$ cat src/rtl/gpu_rect_fill.sv
// gpu_rect_fill: rectangle / full-screen fill engine and VRAM write-port driver
// for a H_RES x V_RES, DATA_W-bit-per-pixel frame buffer (address = y*H_RES + x).
//
// Ports:
//   clk, rst      - clock, synchronous active-high reset
//   reg_we_i      - register write strobe (one write per cycle it is high)
//   reg_addr_i    - 0=X0 1=Y0 2=W 3=H 4=COLOR 5=CMD (6,7 ignored)
//   reg_data_i    - register write data
//   pix_we_i      - direct CPU pixel write strobe
//   pix_addr_i    - direct pixel address (forwarded unchecked)
//   pix_data_i    - direct pixel data
//   v_we_o        - VRAM write enable (registered)
//   v_addr_o      - VRAM write address (registered, holds when v_we_o=0)
//   v_data_o      - VRAM write data (registered, holds when v_we_o=0)
//   busy_o        - high in SETUP and FILL
//   done_o        - one-cycle pulse when an operation finishes
//
// Strobe semantics: reg_we_i and pix_we_i are single-cycle requests with no
// back-pressure. A pixel strobe is always forwarded the following cycle and
// steals that cycle from the engine; register writes outside IDLE are dropped.
//
// Coordinates are 8 bits wide, which covers the 200x150 frame.

module gpu_rect_fill #(
    parameter int H_RES  = 200,
    parameter int V_RES  = 150,
    parameter int ADDR_W = 15,
    parameter int DATA_W = 8
) (
    input  logic              clk,
    input  logic              rst,
    input  logic              reg_we_i,
    input  logic [2:0]        reg_addr_i,
    input  logic [7:0]        reg_data_i,
    input  logic              pix_we_i,
    input  logic [ADDR_W-1:0] pix_addr_i,
    input  logic [DATA_W-1:0] pix_data_i,
    output logic              v_we_o,
    output logic [ADDR_W-1:0] v_addr_o,
    output logic [DATA_W-1:0] v_data_o,
    output logic              busy_o,
    output logic              done_o
);

    typedef enum logic [1:0] {
        S_IDLE  = 2'd0,
        S_SETUP = 2'd1,
        S_FILL  = 2'd2,
        S_DONE  = 2'd3
    } state_t;

    localparam logic [8:0]        H_RES9 = 9'(H_RES);
    localparam logic [8:0]        V_RES9 = 9'(V_RES);
    localparam logic [ADDR_W-1:0] H_RES_A = ADDR_W'(H_RES);

    state_t state_q;

    // Programming registers
    logic [7:0] x0_q, y0_q, w_q, h_q, color_q;

    // Operation context latched at CMD time / in SETUP
    logic              op_clear_q;
    logic [DATA_W-1:0] fill_color_q;
    logic [7:0]        xs_q, xe_q, ye_q;

    // Next pixel to be written by the engine; cur_y_q == ye_q means finished
    logic [7:0]        cur_x_q, cur_y_q;
    logic [ADDR_W-1:0] row_base_q;

    // SETUP-time bound computation (9-bit sums so X0+W cannot wrap)
    logic [8:0]        x_sum, y_sum;
    logic [7:0]        rect_xe, rect_ye;
    logic              rect_empty;
    logic [7:0]        setup_xs, setup_ys, setup_xe, setup_ye;
    logic              setup_empty;
    logic [ADDR_W-1:0] setup_base;

    always_comb begin
        x_sum      = {1'b0, x0_q} + {1'b0, w_q};
        y_sum      = {1'b0, y0_q} + {1'b0, h_q};
        rect_xe    = (x_sum > H_RES9) ? H_RES9[7:0] : x_sum[7:0];
        rect_ye    = (y_sum > V_RES9) ? V_RES9[7:0] : y_sum[7:0];
        rect_empty = ({1'b0, x0_q} >= H_RES9) || ({1'b0, y0_q} >= V_RES9) ||
                     (w_q == 8'd0) || (h_q == 8'd0);

        if (op_clear_q) begin
            setup_xs    = 8'd0;
            setup_ys    = 8'd0;
            setup_xe    = H_RES9[7:0];
            setup_ye    = V_RES9[7:0];
            setup_empty = 1'b0;
        end else begin
            setup_xs    = x0_q;
            setup_ys    = y0_q;
            setup_xe    = rect_xe;
            setup_ye    = rect_ye;
            setup_empty = rect_empty;
        end
        // The only multiply; it sits in SETUP, the FILL path is add-only.
        setup_base = {{(ADDR_W-8){1'b0}}, setup_ys} * H_RES_A;
    end

    // The engine's "current pixel" view: in SETUP it comes straight from the
    // computed bounds so the first write can be issued on the SETUP edge.
    logic [7:0]        eng_x, eng_y, eng_xs, eng_xe, eng_ye;
    logic [ADDR_W-1:0] eng_base, eng_addr;
    logic              eng_finished, eng_row_end;

    always_comb begin
        eng_x    = cur_x_q;
        eng_y    = cur_y_q;
        eng_xs   = xs_q;
        eng_xe   = xe_q;
        eng_ye   = ye_q;
        eng_base = row_base_q;
        if (state_q == S_SETUP) begin
            eng_x    = setup_xs;
            eng_y    = setup_ys;
            eng_xs   = setup_xs;
            eng_xe   = setup_xe;
            eng_ye   = setup_ye;
            eng_base = setup_base;
        end
        eng_finished = ((state_q == S_SETUP) && setup_empty) || (eng_y == eng_ye);
        eng_row_end  = (eng_x == (eng_xe - 8'd1));
        eng_addr     = eng_base + {{(ADDR_W-8){1'b0}}, eng_x};
    end

    always_ff @(posedge clk) begin
        if (rst) begin
            state_q      <= S_IDLE;
            x0_q         <= '0;
            y0_q         <= '0;
            w_q          <= '0;
            h_q          <= '0;
            color_q      <= '0;
            op_clear_q   <= 1'b0;
            fill_color_q <= '0;
            xs_q         <= '0;
            xe_q         <= '0;
            ye_q         <= '0;
            cur_x_q      <= '0;
            cur_y_q      <= '0;
            row_base_q   <= '0;
            v_we_o       <= 1'b0;
            v_addr_o     <= '0;
            v_data_o     <= '0;
            busy_o       <= 1'b0;
            done_o       <= 1'b0;
        end else begin
            v_we_o <= 1'b0;
            done_o <= 1'b0;

            if (pix_we_i) begin
                v_we_o   <= 1'b1;
                v_addr_o <= pix_addr_i;
                v_data_o <= pix_data_i;
            end

            case (state_q)
                S_IDLE: begin
                    if (reg_we_i) begin
                        case (reg_addr_i)
                            3'd0: x0_q    <= reg_data_i;
                            3'd1: y0_q    <= reg_data_i;
                            3'd2: w_q     <= reg_data_i;
                            3'd3: h_q     <= reg_data_i;
                            3'd4: color_q <= reg_data_i;
                            3'd5: begin
                                if (reg_data_i[1] || reg_data_i[0]) begin
                                    op_clear_q   <= reg_data_i[1];
                                    fill_color_q <= DATA_W'(color_q);
                                    busy_o       <= 1'b1;
                                    state_q      <= S_SETUP;
                                end
                            end
                            default: ;
                        endcase
                    end
                end

                S_SETUP, S_FILL: begin
                    // A pass-through write owns the port this cycle: the
                    // engine holds every pointer and simply retries.
                    if (!pix_we_i) begin
                        if (eng_finished) begin
                            busy_o  <= 1'b0;
                            done_o  <= 1'b1;
                            state_q <= S_DONE;
                        end else begin
                            v_we_o   <= 1'b1;
                            v_addr_o <= eng_addr;
                            v_data_o <= fill_color_q;
                            xs_q     <= eng_xs;
                            xe_q     <= eng_xe;
                            ye_q     <= eng_ye;
                            if (eng_row_end) begin
                                cur_x_q    <= eng_xs;
                                cur_y_q    <= eng_y + 8'd1;
                                row_base_q <= eng_base + H_RES_A;
                            end else begin
                                cur_x_q    <= eng_x + 8'd1;
                                cur_y_q    <= eng_y;
                                row_base_q <= eng_base;
                            end
                            state_q <= S_FILL;
                        end
                    end
                end

                S_DONE: state_q <= S_IDLE;

                default: state_q <= S_IDLE;
            endcase
        end
    end

endmodule

$ cat config.mk
export PLATFORM = asap7
export DESIGN_NAME = gpu_rect_fill
export DESIGN_NICKNAME = d
export VERILOG_FILES = /design/src/rtl/gpu_rect_fill.sv
export SDC_FILE = /design/constraint.sdc
export NUM_CORES = 1
export LEC_CHECK = 0
export BUFFER_PORTS_ARGS = -buffer_cell BUFx2_ASAP7_75t_R
export CORE_MARGIN = 1
export CORE_UTILIZATION = 50
export CORNER = TC
export DETAILED_ROUTE_END_ITERATION = 7
export PLACE_DENSITY = 0.67
export SLEW_MARGIN = 20
export SYNTH_ARGS = -nofsm -noshare
export SYNTH_HDL_FRONTEND = slang
export SYNTH_SLANG_ARGS = --single-unit
$ cat constraint.sdc
# times in ps, capacitances in fF
create_clock -name clk -period 1650 [get_ports clk]
set_input_delay 412.5 -clock clk [delete_from_list [all_inputs] [get_ports clk]]
set_output_delay 412.5 -clock clk [all_outputs]
set_load 1 [all_outputs]
==> results by group, run 1 <==
Floorplan
  – Die area: 347 µm²
  – Initial core utilization: 50.7%
  – Die X: 18.6 µm
  – Core Area: 273 µm²
  – Row cnt: 61
  – Io pins: 64
  – Die H: 18.6 µm

Outcome
  – Status: complete, no violations

Clocking
  – CTS H-tree depth: 4
  – TritonCTS Buffers: 17
  – Sink Count: 132
  – Post-CTS setup buffer count: 0
  – CTS max path bufs: 2
  – CTS tree: built
  – Post-CTS sizing: 0
  – Clock latency on the worst-skew pair: 87 ps
  – Clk root buf: BUFx4
  – Clock transition at path regs: 18 ps
  – CTS Hold Bufs: 0

Finish
  – Nets: 1162
  – FF+latch area: 38.5 µm²
  – Fillcell total: 1437
  – Syn-to-layout area delta: 5.77%
  – Share of cells above drive strength 1: 35.1%
  – Footprint of the multi-input gates: 87.2 µm²
  – Inserted Diodes: 0

Yosys
  – Ys flop type: DFFHQNx1
  – Cells after Synth: 1121
  – Flops & latches, synth: 132
  – Most frequent cell after synthesis: DFFHQNx1
  – Ys async rst share: 0%
  – Share of the synthesized area in the top cell type: 27.8%
  – Yosys Warn Count: 1
  – Dominant cell type by area after synthesis: DFFHQNx1
  – Syn Nets: 1172
  – Commonest cells in the netlist: DFFHQNx1, INVx1, NAND2x1
  – Sequential area share after synthesis: 27.8%
  – Average size of a mapped cell: 0.123 µm²
  – Area contributors post-synth: DFFHQNx1, OA211x2, NAND2x1, XNOR2x2, AO21x1
  – Post-Syn Area: 138 µm²
  – Post-synthesis cell type count: 45

Flow run
  – Max-cap violations: 0

Power
  – Switching power: 94.1 µW
  – Switching Fraction: 32.9%
  – Logic gate share of total power: 23.2%
  – PwrDens: 1950 mW/mm²
  – Cell internal pwr: 192 µW
  – Peak supply drop: 1.12 mV
  – Leak Pwr: 0.141 µW
  – Seq pwr share: 37.3%
  – Clock power frac: 39.5%
  – Tot Pwr: 286 µW

Worst setup path
  – R2R Setup Slk: 867 ps
  – Crit path DAT: 857 ps
  – Crit Reg-Reg Endpoint: ye_q[1]$_SDFFE_PP0P_
  – Critical Path Source: y0_q[0]$_SDFFE_PP0P_
  – CP Class: flop to flop
  – Worst-path fanout max: 46
  – Req. time, crit path: 1724 ps
  – Slowest stage delay, CP: 104 ps
  – Crit-path cells: OR2x2 > FAx1 > XNOR2x2 > XNOR2x2 > NAND3x1 > NAND3x1 > AO221x1 > AO221x1 > AO222x2 > OR4x1 > OA33x2 > NAND2x1 > BUFx3 > AO221x1 > OA21x2 > NOR2x1
  – CP Capture Type: flop
  – Type of origin of the critical path: flop
  – R2r startpoint: y0_q[0]$_SDFFE_PP0P_
  – Most common cell on crit path: AO221x1
  – CP max stage cell: DFFHQNx1
  – Termination of the worst setup path: ye_q[1]$_SDFFE_PP0P_
  – R2R cell count: 16

GRT
  – Grt total ovfl: 0
  – Largest net degree at the start of global routing: 53
  – Global-route wire length before repair: 4.61 mm
  – GRT Util Overall: 10.3%
  – Number of global-route vias before repair: 9084

Min path
  – HP Class: flop to flop
  – Min-delay src: row_base_q[1]$_SDFFE_PP0P_

STA
  – Total negative slack: 0 ps
  – RSZ-0062 raised after global routing: no
  – Worst slew margin: 44.4%
  – # setup viols final: 0
  – Final Critical Period: 783 ps
  – Max Clock Freq: 1280 MHz
  – Fin. Hold Viols: 0
  – Measured slew at the worst slew-check pin: 178 ps
  – Setup Skew: 7.40 ps
  – Final cycle utilization of the critical path: 47.4%
  – Slew Limit Fails: 0

Place
  – Post-DP HPWL: 2.06 mm
  – Port Buffers: 63
  – RePlAce Congestion: 0.570

Routing
  – Vias post-DR: 10100
  – WL final: 2.95 mm
  – DR pass1 iterations: 4
  – Antenna Nets Post-Route: 0
  – Vias per cell: 8.07
  – Initial DRC Count: 292
  – # DRC: 0
  – Post-DR wirelength/cell: 2.37 µm
cells in the final DEF, fill, tap and decap left out, types with 4 or more instances in the layout:
cell type and instances:
AO221x1 18, OR3x1 39, AO32x1 13, AND4x1 12, BUFx3 6, AND3x1 39
OR4x1 9, XOR2x2 13, BUFx2 63, DFFHQNx1 132, FAx1 13, AOI211x1 15
OR2x2 14, BUFx10 16, NAND2x1 105, OA21x2 33, AOI21x1 25, NOR3x1 4
OR5x1 4, XNOR2x2 49, OA211x2 90, INVx8 5, INVx1 113, AO21x1 75
MAJx2 13, OA22x2 18, AND5x1 4, AO22x1 5, NOR2x1 53, NAND3x1 8
AND2x2 48, OAI21x1 21, OAI22x1 16
logic make-up after synthesis:
family	count (synthesis)	share of synthesized area, %
compound gates	343	29.4
simple gates	343	22.9
buf+inv	212	9.18
flops	132	27.8
xor+xnor	65	7.57
fa+ha+maj	26	3.15
metal layers:
metal  part of all wire [%]  wire length, µm  global-route usage (%)  up-vias
M7                        0                0                       0        -
M4                      7.0              206                    1.78       70
M5                      2.1               63                    2.44        0
M1                        -                -                       -     3855
M2                       41             1220                    25.1     5606
M6                        0                0                       0        0
M3                       49             1460                    21.0      526
per-stage QoR:
step / cell area, µm² / std cells / worst slack, ps / utilization, % / hold WS, ps
2_1_floorplan: 138 / 1121 / 943 / - / 54.9
3_3_place_gp: 139 / 1214 / 818 / 51.0 / 57.2
3_5_place_dp: 139 / 1214 / 809 / 51.0 / 56.3
4_1_cts: 146 / 1246 / 869 / 53.6 / 57.3
5_1_grt: 146 / 1246 / 842 / 53.6 / 58.6
6_report: 146 / 1246 / 867 / 53.6 / 57.1
power by group through the flow:
stage	Combinational (µW)	Clock [µW]	Sequential [µW]
2_1_floorplan	62.5	0	107
3_3_place_gp	65.6	0	110
3_5_place_dp	65.9	0	110
4_1_cts	66.1	113	107
5_1_grt	69.2	117	107
6_report	66.2	113	107
final cells by class:
cell class,count,area share [%]
clock buffer,19,2.90
clock inverter,13,1.89
inverter,114,3.42
multi-input combinational,777,59.6
sequential,132,26.3
tap,122,2.43
timing repair buffer,69,3.50
critical path: cells and delay by family, from the launching register on:
kind / cells / cell delay (ps)
AO/OA/AOI/OAI: 6 / 286
AND/OR/NAND/NOR: 6 / 180
flip-flops: 1 / 104
XOR/XNOR: 2 / 80
buffers and inverters: 1 / 75
adder cells (fa/ha/maj): 1 / 32
worst min-delay path by stage:
stage,endpoint,depth (start not counted),slack (ps)
5_1_grt,row_base_q[1]$_SDFFE_PP0P_,1,59
3_3_place_gp,row_base_q[1]$_SDFFE_PP0P_,1,57
3_5_place_dp,row_base_q[1]$_SDFFE_PP0P_,1,56
2_1_floorplan,row_base_q[1]$_SDFFE_PP0P_,1,55
6_report,row_base_q[1]$_SDFFE_PP0P_,1,57
4_1_cts,row_base_q[1]$_SDFFE_PP0P_,1,57
state kept, by name, indices dropped and copies added, names as in the netlist, 2 cells and up:
name          count
v_data_o          8
ye_q              8
w_q               8
y0_q              8
xs_q              8
xe_q              8
row_base_q       15
h_q               8
color_q           8
cur_y_q           8
x0_q              8
state_q           2
cur_x_q           8
v_addr_o         15
fill_color_q      8
Note: power is estimated with default switching activity, not from simulation.
==> inputs of run 2 (changes only) <==
==> constraint.sdc (replaced) <==
# times in ps, capacitances in fF
create_clock -name clk -period 806 [get_ports clk]
set_input_delay 201.5 -clock clk [delete_from_list [all_inputs] [get_ports clk]]
set_output_delay 201.5 -clock clk [all_outputs]
set_load 1 [all_outputs]
==> run 2 against run 1 <==
Effect of this change: die area is the same; largest cell class unchanged; final cell count grew 0.80%; highest routed layer is now M6; register-to-register slack got worse by 770 ps.
==> results by group, run 2 (same netlist as run 1, synthesis figures left out) <==
Outcome
  – Status: complete, no violations

Worst setup path
  – Type of origin of the critical path: flop
  – Critical Path Source: state_q[0]$_SDFFE_PP0P_
  – Termination of the worst setup path: v_addr_o[12]$_SDFF_PP0_
  – R2r startpoint: state_q[0]$_SDFFE_PP0P_
  – CP Class: flop to flop
  – Crit path DAT: 786 ps (-71 ps)
  – Crit Reg-Reg Endpoint: v_addr_o[12]$_SDFF_PP0_
  – CP Capture Type: flop
  – Worst-path fanout max: 27 (-41%)
  – Req. time, crit path: 886 ps (-839 ps)
  – R2R cell count: 16 (unchanged)
  – R2R Setup Slk: 100 ps (-767 ps)

Floorplan
  – Io pins: 64 (unchanged)
  – Initial core utilization: 50.7% (unchanged)
  – Die H: 18.6 µm (unchanged)
  – Die X: 18.6 µm (unchanged)
  – Row cnt: 61 (unchanged)
  – Core Area: 273 µm² (unchanged)
  – Die area: 347 µm² (unchanged)

Clocking
  – Clock transition at path regs: 17 ps (about the same)
  – CTS H-tree depth: 4 (unchanged)
  – Post-CTS sizing: 0 (unchanged)
  – CTS tree: built
  – Clk root buf: BUFx4
  – Clock latency on the worst-skew pair: 88 ps (about the same)
  – CTS Hold Bufs: 0 (unchanged)
  – CTS max path bufs: 2 (unchanged)
  – TritonCTS Buffers: 17 (unchanged)
  – Sink Count: 132 (unchanged)
  – Post-CTS setup buffer count: 0 (unchanged)

STA
  – Fin. Hold Viols: 0 (unchanged)
  – Setup Skew: 7.94 ps (+0.545 ps)
  – Final Critical Period: 706 ps (-76.8 ps)
  – Max Clock Freq: 1420 MHz (+11%)
  – Final cycle utilization of the critical path: 87.6% (+40 points)
  – RSZ-0062 raised after global routing: no
  – Worst slew margin: 47.9% (+3.5 points)
  – Measured slew at the worst slew-check pin: 167 ps (-11.2 ps)
  – Slew Limit Fails: 0 (unchanged)
  – # setup viols final: 0 (unchanged)
  – Total negative slack: 0 ps (unchanged)

Routing
  – # DRC: 0 (unchanged)
  – Post-DR wirelength/cell: 2.37 µm (+0.11%)
  – DR pass1 iterations: 6 (+2)
  – M2 WL: 1.24 mm (+1.6%)
  – Vias post-DR: 10200 (+1.2%)
  – WL final: 2.98 mm (+0.91%)
  – M3 routed WL: 1.45 mm (-0.62%)
  – Wire length on M4: 222 µm (+7.8%)
  – Initial DRC Count: 297 (+1.7%)
  – Antenna Nets Post-Route: 0 (unchanged)
  – Vias per cell: 8.11 (+0.43%)

Finish
  – Fillcell total: 1463 (+1.8%)
  – Largest regs: row_base_q x15, v_addr_o x15
  – Commonest non-fill, non-tap cell in the layout: DFFHQNx1
  – Final instance area: 147 µm² (+0.38%)
  – FF+latch area: 38.5 µm² (unchanged)
  – Inserted Diodes: 0 (unchanged)
  – Footprint of the multi-input gates: 87.2 µm² (unchanged)
  – Syn-to-layout area delta: 6.18%
  – Share of cells above drive strength 1: 35.7% (+0.57 points)
  – Final std cells w/o fill: 1256 (+0.80%)
  – Commonest cells after routing, fill and taps aside: DFFHQNx1, INVx1, NAND2x1
  – Nets: 1172 (+0.86%)

GRT
  – Number of global-route vias before repair: 8990 (-1.0%)
  – Global-route wire length before repair: 4.64 mm (+0.61%)
  – Largest net degree at the start of global routing: 45 (-15%)
  – Grt total ovfl: 0 (unchanged)
  – GRT Util Overall: 10.4% (+0.11 points)

Place
  – RePlAce Congestion: 0.571 (+0.23%)
  – Post-DP HPWL: 2.13 mm (+3.3%)
  – Placed instance area: 140 µm² (+0.80%)
  – # placed instances: 1224 (+0.82%)
  – Port Buffers: 63 (unchanged)

Power
  – PwrDens: 3880 mW/mm² (+99%)
  – Leak Pwr: 0.142 µW (+0.83%)
  – Peak supply drop: 2.80 mV (+150%)

Min path
  – HP Class: flop to flop
  – Hold depth: 1 (unchanged)

Flow run
  – Max-cap violations: 0 (unchanged)
run 2: cell count changes in the layout (fill, tap and decap cells not counted), sizes merged:
cell	previous run	this run
BUF	88	97
INV	122	123
run 2: power by group:
part	leakage (µW)	internal [µW]	switching, µW
Sequential	0.0292	207	9.96
Clock	0.00780	111	102
Combinational	0.105	62.4	77.0
Total	0.142	381	189
run 2: stage by stage:
stage	power, µW	utilization (%)	hold slack, ps	worst slack [ps]
global route	585	53.8	58.7	81.7
global placement	362	51.4	57.2	118
finish	570	53.8	57.4	100
floorplan	348	-	54.9	99.5
CTS	571	53.8	57.5	109
detailed placement	363	51.4	56.4	111
run 2: final cells by class:
cell class | instances | area share, %
Clock buffer | 18 | 2.59
Clock inverter | 14 | 1.81
Inverter | 114 | 3.40
Multi-Input combinational cell | 777 | 59.3
Sequential cell | 132 | 26.2
Tap cell | 122 | 2.42
Timing Repair Buffer | 79 | 4.24
run 2: metal layers:
metal	track usage (%)	share of wire, %	up-vias
M1	-	-	3874
M2	25.8	42	5607
M3	20.8	49	604
M4	2.16	7.5	92
M5	2.16	2.1	4
M6	0	0.034	0
M7	0	0	-
run 2: worst min-delay path by stage:
stage | slack (ps) | from | to
after floorplan | 55 | row_base_q[1]$_SDFFE_PP0P_ | row_base_q[1]$_SDFFE_PP0P_
after global placement | 57 | row_base_q[2]$_SDFFE_PP0P_ | row_base_q[2]$_SDFFE_PP0P_
after detailed placement | 56 | row_base_q[2]$_SDFFE_PP0P_ | row_base_q[2]$_SDFFE_PP0P_
after CTS | 58 | row_base_q[2]$_SDFFE_PP0P_ | row_base_q[2]$_SDFFE_PP0P_
after global routing | 59 | row_base_q[2]$_SDFFE_PP0P_ | row_base_q[2]$_SDFFE_PP0P_
final | 57 | row_base_q[2]$_SDFFE_PP0P_ | row_base_q[2]$_SDFFE_PP0P_
run 2: worst max-delay path, cell delays in order, from the launching register on:
cell and delay, ps:
DFFHQNx1 75, INVx1 46, AND2x2 73, OA22x2 51
INVx1 29, FAx1 28, INVx1 18, FAx1 23
MAJx2 35, MAJx2 31, MAJx2 30, MAJx2 29
FAx1 74, AND3x1 52, XNOR2x2 38, OA211x2 31
OA21x2 24
==> inputs of run 3 (changes only) <==
==> constraint.sdc (replaced) <==
# times in ps, capacitances in fF
create_clock -name clk -period 840 [get_ports clk]
set_input_delay 210 -clock clk [delete_from_list [all_inputs] [get_ports clk]]
set_output_delay 210 -clock clk [all_outputs]
set_load 1 [all_outputs]
==> run 3 against run 2 <==
Effect of this change: power shrank 4.1%; first-iteration DRC count decreased by 24%; count of clock-buffer cells in the layout grew 2; critical path depth is the same; hold slack about the same; flip-flop and latch count stayed put; largest cell class unchanged.
==> results by group, run 3 (same netlist as run 1, synthesis figures left out) <==
Min path
  – HP Class: flop to flop
  – Min-delay src: row_base_q[2]$_SDFFE_PP0P_

Place
  – Post-DP HPWL: 2.15 mm (+1.1%)
  – Port Buffers: 63 (unchanged)
  – RePlAce Congestion: 0.586 (+2.5%)

STA
  – Setup Skew: 6.62 ps (-1.33 ps)
  – Worst slew margin: 47.5% (-0.46 points)
  – Final Critical Period: 698 ps (-8.29 ps)
  – Final cycle utilization of the critical path: 83.1% (-4.5 points)
  – Total negative slack: 0 ps (unchanged)
  – Slew Limit Fails: 0 (unchanged)
  – Max Clock Freq: 1430 MHz (+1.2%)
  – RSZ-0062 raised after global routing: no
  – # setup viols final: 0 (unchanged)
  – Measured slew at the worst slew-check pin: 168 ps (+1.47 ps)
  – Fin. Hold Viols: 0 (unchanged)

Worst setup path
  – Critical Path Source: y0_q[0]$_SDFFE_PP0P_
  – Type of origin of the critical path: flop
  – Req. time, crit path: 913 ps (+27 ps)
  – Worst-path fanout max: 49 (+81%)
  – Slowest stage delay, CP: 95 ps (+20 ps)
  – Crit path DAT: 771 ps (-15 ps)
  – CP max stage cell: DFFHQNx1
  – Most common cell on crit path: AO221x1
  – CP Class: flop to flop
  – R2r startpoint: y0_q[0]$_SDFFE_PP0P_
  – Crit-path cells: OR2x2 > FAx1 > XNOR2x2 > XNOR2x2 > NAND3x1 > NAND3x1 > AO221x1 > AO221x1 > AO222x2 > OR4x1 > OA33x2 > NAND2x1 > BUFx3 > AO221x1 > OA21x2 > NOR2x1
  – CP Capture Type: flop

Power
  – Peak supply drop: 2.40 mV (-14%)
  – Leak Pwr: 0.141 µW (-0.70%)
  – PwrDens: 3730 mW/mm² (-3.9%)

Clocking
  – Sink Count: 132 (unchanged)
  – CTS tree: built
  – Clock latency on the worst-skew pair: 86 ps (-2 ps)
  – TritonCTS Buffers: 17 (unchanged)
  – CTS max path bufs: 2 (unchanged)
  – Clock transition at path regs: 17 ps (about the same)
  – Post-CTS setup buffer count: 0 (unchanged)
  – CTS H-tree depth: 4 (unchanged)
  – Clk root buf: BUFx4
  – Post-CTS sizing: 0 (unchanged)
  – CTS Hold Bufs: 0 (unchanged)

Floorplan
  – Die X: 18.6 µm (unchanged)
  – Initial core utilization: 50.7% (unchanged)
  – Die H: 18.6 µm (unchanged)
  – Die area: 347 µm² (unchanged)
  – Row cnt: 61 (unchanged)
  – Core Area: 273 µm² (unchanged)
  – Io pins: 64 (unchanged)

Routing
  – WL final: 3.00 mm (+0.74%)
  – Vias per cell: 8.01 (-1.2%)
  – # DRC: 0 (unchanged)
  – DR pass1 iterations: 4 (-2)
  – Post-DR wirelength/cell: 2.40 µm (+1.1%)
  – M2 WL: 1.25 mm (+0.48%)
  – Wire length on M4: 199 µm (-10%)
  – Highest metal used: M5
  – Antenna Nets Post-Route: 0 (unchanged)
  – M3 routed WL: 1.50 mm (+3.1%)
  – Initial DRC Count: 226 (-24%)
  – Vias post-DR: 10000 (-1.6%)

Finish
  – Inserted Diodes: 0 (unchanged)
  – Commonest non-fill, non-tap cell in the layout: DFFHQNx1
  – Fillcell total: 1451 (-0.82%)
  – Final Util: 53.7% (-0.11 points)
  – Nets: 1167 (-0.43%)
  – FF+latch area: 38.5 µm² (unchanged)
  – Commonest cells after routing, fill and taps aside: DFFHQNx1, INVx1, NAND2x1
  – Footprint of the multi-input gates: 87.2 µm² (unchanged)
  – Syn-to-layout area delta: 5.95%
  – Largest regs: row_base_q x15, v_addr_o x15
  – Share of cells above drive strength 1: 35.4% (-0.28 points)

GRT
  – Global-route wire length before repair: 4.66 mm (+0.52%)
  – GRT Util Overall: 10.5% (+0.046 points)
  – Number of global-route vias before repair: 8965 (-0.28%)
  – Largest net degree at the start of global routing: 50 (+11%)
  – Grt total ovfl: 0 (unchanged)

Flow run
  – Max-cap violations: 0 (unchanged)

Outcome
  – Status: complete, no violations
## run 3: routing by layer
| layer | global-route usage [%] | vias to the layer above |
|---|---|---|
| M1 | - | 3864 |
| M2 | 25.5 | 5586 |
| M3 | 21.4 | 500 |
| M4 | 2.03 | 67 |
| M5 | 2.09 | 0 |
| M6 | 0 | 0 |
| M7 | 0 | - |
## run 3: worst paths after layout
kind	endpoint	depth (start not counted)	slack (ps)
worst max register to register	ye_q[1]$_SDFFE_PP0P_	16	142
worst min register to register	row_base_q[2]$_SDFFE_PP0P_	1	57
worst max-delay path	ye_q[1]$_SDFFE_PP0P_	16	142
worst min-delay path	row_base_q[2]$_SDFFE_PP0P_	1	57
## run 3: power by group
part | total [µW] | internal (µW) | switching (µW)
registers | 209 | 199 | 10.2
logic | 133 | 59.5 | 73.3
clock network | 204 | 111 | 92.5
## run 3: area by class of cell
type / count / share of cell area (%)
tap: 122 / 2.43
timing repair buffer: 74 / 3.91
inverter: 114 / 3.41
multi-input combinational: 777 / 59.5
clock buffer: 20 / 2.81
clock inverter: 12 / 1.72
sequential: 132 / 26.3
## run 3: per-stage QoR
step	instances	cell area, µm²	setup slack [ps]	hold slack [ps]	power [µW]
after floorplan	1121	138	133	54.9	334
after global placement	1219	140	162	57.2	347
after detailed placement	1219	140	153	56.4	348
after CTS	1251	147	150	57.8	548
after global routing	1251	147	128	59.8	560
final	1251	147	142	57.3	546
## run 3: critical path: cells and delay by family (launching register included)
family                     cells  cell delay, ps
DFF                            1              95
buffers and inverters          1              68
xor gates and xnor gates       2              78
AOI/OAI and AO/OA              6             251
adders and majority gates      1              33
and+or+nand+nor                6             145
